`config.mk`:
```
export PLATFORM = ihp-sg13g2
export DESIGN_NAME = nibble_serial_adder
export DESIGN_NICKNAME = d
export VERILOG_FILES = /design/src/rtl/nibble_serial_adder.sv
export SDC_FILE = /design/constraint.sdc
export NUM_CORES = 1
export LEC_CHECK = 0
export BUFFER_PORTS_ARGS = -buffer_cell sg13g2_buf_2
export CAP_MARGIN = 20
export CORE_MARGIN = 25
export CORE_UTILIZATION = 49
export CTS_BUF_LIST = sg13g2_buf_8 sg13g2_buf_16
export DETAILED_ROUTE_END_ITERATION = 10
export HOLD_SLACK_MARGIN = 0.08
export PLACE_DENSITY = 0.77
export SYNTH_ARGS = -nofsm -noshare
export SYNTH_HDL_FRONTEND = slang
export SYNTH_SLANG_ARGS = --single-unit
export TNS_END_PERCENT = 30
```
`constraint.sdc`:
```
create_clock -name clk -period 1.3 [get_ports clk]
set_input_delay 0.065 -clock clk [delete_from_list [all_inputs] [get_ports clk]]
set_output_delay 0.065 -clock clk [all_outputs]
set_load 0.1 [all_outputs]
```
`src/rtl/nibble_serial_adder.sv`:
```
// Digit-serial WIDTH-bit adder: one 4-bit slice per cycle, LSB nibble first.
// Optional subtract mode is enabled with the NSA_SUB_EN macro.
module four_bit_adder (
    input  logic [3:0] a,
    input  logic [3:0] b,
    input  logic       c_in,
    output logic [3:0] s,
    output logic       c_out
);
    assign {c_out, s} = {1'b0, a} + {1'b0, b} + {4'b0, c_in};
endmodule

module nibble_serial_adder #(
    parameter int WIDTH = 16
) (
    input  logic             clk,
    input  logic             rst,
    input  logic             in_valid,
    output logic             in_ready,
    input  logic [WIDTH-1:0] a,
    input  logic [WIDTH-1:0] b,
    input  logic             c_in,
`ifdef NSA_SUB_EN
    input  logic             sub,
`endif
    output logic             out_valid,
    input  logic             out_ready,
    output logic [WIDTH-1:0] sum,
    output logic             c_out,
    output logic             ovf
);
    localparam int NIB = WIDTH / 4;
    localparam int CW  = (NIB > 1) ? $clog2(NIB) : 1;

    typedef enum logic [1:0] {IDLE, RUN, DONE} state_t;

    state_t           state;
    logic [WIDTH-1:0] a_q;
    logic [WIDTH-1:0] b_q;
    logic             carry;
    logic             a_msb;
    logic             b_msb;
    logic [CW-1:0]    cnt;
    logic [WIDTH-1:0] b_eff;
    logic             carry0;
    logic [3:0]       s;
    logic             co;

`ifdef NSA_SUB_EN
    assign b_eff  = sub ? ~b : b;
    assign carry0 = sub ? 1'b1 : c_in;
`else
    assign b_eff  = b;
    assign carry0 = c_in;
`endif

    assign in_ready = (state == IDLE) && !rst;

    // Operand registers shift right so the active nibble is always [3:0].
    four_bit_adder u_slice (
        .a     (a_q[3:0]),
        .b     (b_q[3:0]),
        .c_in  (carry),
        .s     (s),
        .c_out (co)
    );

    always_ff @(posedge clk or posedge rst) begin
        if (rst) begin
            state     <= IDLE;
            a_q       <= '0;
            b_q       <= '0;
            carry     <= 1'b0;
            a_msb     <= 1'b0;
            b_msb     <= 1'b0;
            cnt       <= '0;
            sum       <= '0;
            c_out     <= 1'b0;
            ovf       <= 1'b0;
            out_valid <= 1'b0;
        end else begin
            unique case (state)
                IDLE: begin
                    if (in_valid) begin
                        a_q   <= a;
                        b_q   <= b_eff;
                        carry <= carry0;
                        a_msb <= a[WIDTH-1];
                        b_msb <= b_eff[WIDTH-1];
                        cnt   <= '0;
                        state <= RUN;
                    end
                end
                RUN: begin
                    a_q   <= a_q >> 4;
                    b_q   <= b_q >> 4;
                    sum   <= {s, sum[WIDTH-1:4]};
                    carry <= co;
                    cnt   <= cnt + 1'b1;
                    if (cnt == CW'(NIB - 1)) begin
                        c_out     <= co;
                        ovf       <= (a_msb == b_msb) && (s[3] != a_msb);
                        out_valid <= 1'b1;
                        cnt       <= '0;
                        state     <= DONE;
                    end
                end
                DONE: begin
                    if (out_ready) begin
                        out_valid <= 1'b0;
                        state     <= IDLE;
                    end
                end
                default: state <= IDLE;
            endcase
        end
    end
endmodule
```
==> impl_results.md, run 1 <==
* Cell area power density at 1410 mW/mm²
* Syn Area/Cell at 18.2 µm²
* Maximum vdd ir drop at about 13000 µV
* TritonCTS clock tree: built
* Post-Route WL at 9660 µm
* H-tree depth at 4
* Sequential standard cell area at 0.00284 mm²
* Pre-antenna DRT Iters at 4
* Max layer used: Metal4
* Row count at 25
* Post-Place Cell Area at 0.00549 mm²
* DR vias/cell at approximately 5.7
* Number of buffers and inverters on the critical path at 0
* Max-fanout violation count at 1
* Slowest stage cell, crit path: dfrbpq_1
* DP Worst Slack at 0.118 ns
* Fillers at slightly below 400
* Seq/Total Area, Yosys at between 50% and 60%
* Vias in the first global route at 2395
* CTS Buf Count at 17
* Skew-Pair Late Insertion Delay at 0.29 ns
* Die height at 149 µm
* Hold/Removal Path Class: primary input to register
* Setup violations, final at 0
* Post-Syn Area at 0.00480 mm²
* Total power at 9.64 mW
* GRT Util Overall at 6.37%
* Ranking of synthesized cells by area: dfrbpq_1 (59%), o21ai_1 (6.8%), mux2_1 (6.1%)
* Detailed Place HPWL at 6870 µm
* CP endpoint kind: register
* Wire length per cell at 24.1 µm
* Period utilisation layout at 90.7%
* Psw at 3.03 mW
* Flop pwr share at between 40% and 50%
* Leak at 220 nW
* Final hold vios at 0
* Measured slew at the worst slew-check pin at 0.466 ns
* Worst-path cell chain: o21ai_1 -> a21o_1 -> a22oi_1 -> xnor2_1 -> mux2_1 -> o21ai_1
* Share of layout cells above drive strength 1 at 20.2%
* Yosys warns at 1
* Routed wl Metal4 at ~180 µm
* Clock-pin slew of the registers on the worst-case setup and hold paths at 0.03 ns
* Fmax at 848 MHz
* Required time of the critical path at 1.46 ns
* Logic pwr share at around a third
* Chip width at 149 µm
* Largest net degree at the start of global routing at 17
* Ant. Diodes at 0
* Max capacitance violation total at 0
* Finished Cell Area at 0.00684 mm²
* Final ANT Viol Nets at 0
* # clock sinks at 58
* Pint at 6.60 mW
* Relative slew margins at roughly 81%
* Full die area at 0.0222 mm²
* Cell variety after synth at 21
* Cells after Synth at 264
* Setup CP Type: register to register
* Crit path DAT at ~1.3 ns
* Crit path max fanout at 5
* Failing checks: max-fanout violations
* Nets@finish at about 430
* Startpoint Class: register
* First-pass GRT wire length at 15400 µm
* Port buffer count at between 50 and 60
* Placer's final routability congestion estimate at 0.517
* Most used DFF post-synth: dfrbpq_1
* Syn Nets at 301
* RSZ-0062 raised after global routing: false
* Io pins at 57
* Area grow syn2layout at 42.5%
* Core area at 0.00930 mm²
* Setup slack after layout at 0.121 ns
* CP delay by family, top: compound AO/OA/AOI/OAI gates
* GRT overflow at 0
* Switching share of power at 31.5%
* Clock Skews at 0.00503 ns
* Initial Util at between 50% and 60%
* Post-synth top area cell: dfrbpq_1
* Worst stage delay on the critical path at 0.21 ns
* Synth cell count leaders: dfrbpq_1 (58), o21ai_1 (36), nand2_1 (33)
* Top-count cell post-synth: dfrbpq_1
* Clk pwr share at 26.1%
* Bufs on Longest Clock Path at 2
* Metal3 WL at 4370 µm
* Synthesized flop and latch total at 58
* N_taps at 0
* Multi-input gate area at 0.00175 mm²
* Vias at 2281
* Root Buffer: buf_8
* DRC errors left at 0
* Initial antenna violation count at 0
* Max-slew violations at 0
* Final min period at 1.18 ns
* Area share of the largest cell type after synthesis at about three fifths
* Most frequent cell on the critical path: o21ai_1
* Status: complete, but fails checks
* Setup TNS at 0 ns
* Final core occ at 73.5%
* Initial DRC Count at 136
* Metal2 Routed Length at 5110 µm
worst min-delay path, cell delays in order:
cell    delay (ns)
buf_2         0.06
inv_1         0.03
nor3_1        0.10
or2_1         0.13
kinds of logic (layout without fill, tap and decap cells):
logic type | after synthesis | after routing | synth area share, %
AOI/OAI and AO/OA | 78 | 78 | 15.4
xor gates and xnor gates | 8 | 8 | 2.42
buffers and inverters | 32 | 169 | 4.35
DFF | 58 | 58 | 59.2
muxes | 17 | 17 | 6.47
and+or+nand+nor | 71 | 71 | 12.1
power by group through the flow:
stage                     clock (mW)  combinational, mW  sequential (mW)
after floorplan                    0               1.57             4.71
after global placement             0               3.10             3.88
after detailed placement           0               3.15             3.91
after CTS                       2.55               3.23             3.90
after global routing            2.64               3.50             3.97
final                           2.52               3.23             3.89
layout by cell type, fill, tap and decap left out, types with 6 or more instances in the layout:
cell type / n
xnor2_1: 6
inv_1: 22
and2_1: 24
buf_16: 16
o21ai_1: 36
nand2_1: 33
buf_1: 33
mux2_1: 16
dfrbpq_1: 58
dlygate4sd3_1: 34
buf_2: 62
a22oi_1: 11
a21oi_1: 28
sequential cells by signal (all words and copies together) (netlist names):
signal	cells
sum	16
carry	1
ovf	1
state	2
a_q	16
c_out	1
out_valid	1
b_q	16
b_msb	1
cnt	2
a_msb	1
metal layers:
metal   GRT usage (%)  up-vias
Metal3           10.2       39
Metal2           15.9     1031
Metal5              0        -
Metal1              -     1211
Metal4         0.0626        0
layout make-up:
| cell class | count | area share, % |
|---|---|---|
| clock buffers | 17 | 11.0 |
| clock inverters | 6 | 0.478 |
| inverters | 16 | 1.27 |
| multi-input cells | 174 | 25.6 |
| flip-flops and latches | 58 | 41.5 |
| repair buffers | 130 | 20.2 |
what timing repair did:
item | 4_1_cts | 5_1_grt
hold buffers | 34 | 0
endpoints found under the setup margin | 0 | 1
gates resized for setup | 0 | 0
setup buffers | 0 | 1
endpoints found under the hold margin | 37 | 0
stage by stage:
step	hold WS [ns]	cells
floorplan	0.146	264
global placement	0.216	343
detailed placement	0.229	343
CTS	0.114	400
global route	0.122	401
finish	0.133	401
path summary, 6_finish.rpt:
check	from	slack, ns	depth (start not counted)	end
worst min register to register	a_q[5]	0.28	2	a_q[5]
worst min-delay path	in_valid	0.13	4	state[0]
max in group asynchronous	rst	0.74	4	a_q[8]
worst max-delay path	a_q[0]	0.12	6	ovf
min in group asynchronous	rst	0.14	2	state[1]
worst max register to register	a_q[0]	0.12	6	ovf
No activity file was read; power rests on OpenSTA's default activity.
==> run 2, diff against run 1 <==
--- a/config.mk
+++ b/config.mk
@@ -5,12 +5,12 @@
 export SDC_FILE = /design/constraint.sdc
 export NUM_CORES = 1
 export LEC_CHECK = 0
-export BUFFER_PORTS_ARGS = -buffer_cell sg13g2_buf_2
 export CAP_MARGIN = 20
 export CORE_MARGIN = 25
-export CORE_UTILIZATION = 49
+export CORE_UTILIZATION = 55
 export CTS_BUF_LIST = sg13g2_buf_8 sg13g2_buf_16
 export DETAILED_ROUTE_END_ITERATION = 10
+export DONT_BUFFER_PORTS = 1
 export HOLD_SLACK_MARGIN = 0.08
 export PLACE_DENSITY = 0.77
 export SYNTH_ARGS = -nofsm -noshare
==> run 2 against run 1 <==
The flow still finishes with violations (max-fanout violations). Setup slack improved by 0.0047 ns. First-iteration DRC count is 8.8% lower. Clock skew grew 0.00065 ns. Cell count shrank 8.7%. Utilization is 3.8 points higher. Clock power about the same. Sequential cell count unchanged. Power decreased by 0.83%. Global-route usage up 0.28 points. Cell area down 4.9%. Register-to-register slack hardly changed. Sequential share of layout area up 2.2 points.
==> impl_results.md, run 2 (synthesis results as in run 1) <==
* DRC errors left at 0 (unchanged)
* Wire length per cell at 25.7 µm (was 24.1 µm)
* Vias at 2170 (was 2281)
* Startpoint Class: register (unchanged)
* Detailed Place HPWL at 6670 µm (was 6870 µm)
* GRT overflow at 0 (unchanged)
* Worst stage delay on the critical path at 0.23 ns (was 0.21 ns)
* Cell area power density at 1470 mW/mm² (was 1410 mW/mm²)
* Core area at 0.00840 mm² (was 0.00930 mm²)
* R2r endpoint: carry (was ovf)
* Final ANT Viol Nets at 0 (unchanged)
* N_taps at 0 (unchanged)
* Status: complete, but fails checks (unchanged)
* Initial Util at 57.1% (was 51.6%)
* Placer's final routability congestion estimate at 0.496 (was 0.517)
* Most frequent cell on the critical path: buf_1 (was o21ai_1)
* Largest regs: a_q (16), b_q (16), sum (16) (unchanged)
* Setup CP Type: register to register (unchanged)
* Bufs on Longest Clock Path at 2 (unchanged)
* Measured slew at the worst slew-check pin at 0.493 ns (was 0.466 ns)
* Slowest stage cell, crit path: dfrbpq_1 (unchanged)
* H-tree depth at 4 (unchanged)
* Nets@finish at 399 (was 434)
* Reg2Reg Depth at 6 (unchanged)
* Worst reg-to-reg setup slack at 0.13 ns (was 0.12 ns)
* Worst-path cell chain: buf_1 -> o21ai_1 -> buf_1 -> buf_1 -> nor3_1 -> a221oi_1 (was o21ai_1 -> a21o_1 -> a22oi_1 -> xnor2_1 -> mux2_1 -> o21ai_1)
* Multi-input gate area at 0.00175 mm² (unchanged)
* GRT Util Overall at 6.65% (was 6.37%)
* First-pass GRT wire length at 14600 µm (was 15400 µm)
* RSZ-0062 raised after global routing: false (unchanged)
* Crit path DAT at 1.31 ns (was 1.34 ns)
* Max capacitance violation total at 0 (unchanged)
* Max-fanout violation count at 1 (unchanged)
* GR Layer Usage Metal2 at 17.7% (was 15.9%)
* Root Buffer: buf_8 (unchanged)
* CP delay by family, top: buffers and inverters (was compound AO/OA/AOI/OAI gates)
* Clk pwr share at 26.3% (was 26.1%)
* Setup TNS at 0 ns (unchanged)
* Reg2reg start: state[0] (was a_q[0])
* Logic pwr share at 33.0% (was 33.5%)
* Clock Skews at 0.00568 ns (was 0.00503 ns)
* Finished Cell Area at 0.00650 mm² (was 0.00684 mm²)
* Maximum vdd ir drop at 12300 µV (was 12900 µV)
* Row count at 24 (was 25)
* Share of layout cells above drive strength 1 at 6.01% (was 20.2%)
* Hold/Removal Path Class: primary input to register (unchanged)
* Clock-pin slew of the registers on the worst-case setup and hold paths at 0.03 ns (about the same)
* Fmax at 851 MHz (was 848 MHz)
* TritonCTS clock tree: built (unchanged)
* Grt Metal3 use at 9.72% (was 10.2%)
* Die height at 143 µm (was 149 µm)
* Fillers at 325 (was 392)
* CTS Buf Count at 17 (unchanged)
* Setup violations, final at 0 (unchanged)
* Chip width at 143 µm (was 149 µm)
* Skew-Pair Late Insertion Delay at 0.29 ns (about the same)
* Vias in the first global route at 2185 (was 2395)
* Pint at 6.50 mW (was 6.60 mW)
* Max-slew violations at 0 (unchanged)
* Initial DRC Count at 124 (was 136)
* Pre-antenna DRT Iters at 4 (unchanged)
* Psw at 3.06 mW (was 3.03 mW)
* Ant. Diodes at 0 (unchanged)
* GRT busiest layer: Metal2 (unchanged)
* Post-CTS Resized at 0 (unchanged)
* Worst path depth at 6 (unchanged)
* Number of buffers and inverters on the critical path at 3 (was 0)
* Relative slew margins at 80.3% (was 81.4%)
* Crit path max fanout at 8 (was 5)
* Commonest non-fill, non-tap cells in the layout: dfrbpq_1 (58), buf_1 (55), o21ai_1 (36), dlygate4sd3_1 (36), nand2_1 (33) (was buf_2 (62), dfrbpq_1 (58), o21ai_1 (36))
* Worst hold stages at 4 (unchanged)
* Leak at 182 nW (was 220 nW)
* Io pins at 57 (unchanged)
* # clock sinks at 58 (unchanged)
* Sequential standard cell area at 0.00284 mm² (unchanged)
* Full die area at 0.0206 mm² (was 0.0222 mm²)
* Period utilisation layout at 90.4% (was 90.7%)
* Final hold vios at 0 (unchanged)
* CP endpoint kind: register (unchanged)
* DP Worst Slack at 0.138 ns (was 0.118 ns)
* Largest net degree at the start of global routing at 17 (unchanged)
* Port buffer count at 0 (was 56)
* Switching share of power at 32.0% (was 31.5%)
* Failing checks: max-fanout violations (unchanged)
* Post-Place Cell Area at 0.00513 mm² (was 0.00549 mm²)
* Final min period at 1.17 ns (was 1.18 ns)
* Area grow syn2layout at 35.5% (was 42.5%)
* Initial antenna violation count at 0 (unchanged)
* Commonest non-fill, non-tap cell in the layout: dfrbpq_1 (was buf_2)
* Setup slack after layout at 0.125 ns (was 0.121 ns)
* DR vias/cell at 5.93 (was 5.69)
* Flop pwr share at 40.7% (was 40.4%)
* Min-delay src: in_valid (unchanged)
* Metal4 Resource Use GR at 0.207% (was 0.0626%)
* Hold-critical path endpoint: b_q[3] (was state[0])
* Post-Route WL at 9410 µm (was 9660 µm)
* Required time of the critical path at 1.44 ns (was 1.46 ns)
-- run 2: cell type report --
type	count	area share, %
flip-flops and latches	58	43.7
inverters	16	1.34
repair buffers	95	16.0
clock buffers	17	11.5
clock inverters	6	0.502
multi-input cells	174	26.9
-- run 2: layer usage --
metal | routed length (µm) | part of all wire (%)
Metal2 | 5250 | 56
Metal3 | 3940 | 42
Metal4 | 215 | 2.3
Metal5 | 0 | 0
-- run 2: worst min-delay path, stage by stage --
cell	delay, ns
o21ai_1	0.07
buf_1	0.16
nand2_1	0.07
o21ai_1	0.04
-- run 2: what timing repair did --
action                                 CTS  global route
setup buffers                            0             0
hold buffers                            36             0
endpoints found under the hold margin   39             0
-- run 2: worst max-delay path by stage --
stage | start | end | slack, ns
global placement | b_q[0] | ovf | 0.18
global route | state[0] | a_q[5] | 0.03
CTS | b_q[0] | ovf | 0.13
finish | state[0] | carry | 0.13
floorplan | rst | a_msb | 0.01
detailed placement | b_q[0] | ovf | 0.14
-- run 2: power groups by stage --
stage                     Combinational (mW)  Sequential (mW)  Clock [mW]
final                                   3.15             3.89        2.52
after global routing                    3.41             3.97        2.62
after CTS                               3.14             3.89        2.54
after detailed placement                3.04             3.91           0
after global placement                  2.98             3.88           0
after floorplan                         1.57             4.71           0
-- run 2: through the flow --
stage	power, mW	cells	utilization (%)	hold slack, ns
after floorplan	6.28	264	-	0.146
after global placement	6.86	307	61.1	0.149
after detailed placement	6.95	307	61.1	0.153
after CTS	9.57	366	77.4	0.110
after global routing	10.0	366	77.4	0.170
final	9.56	366	77.4	0.156
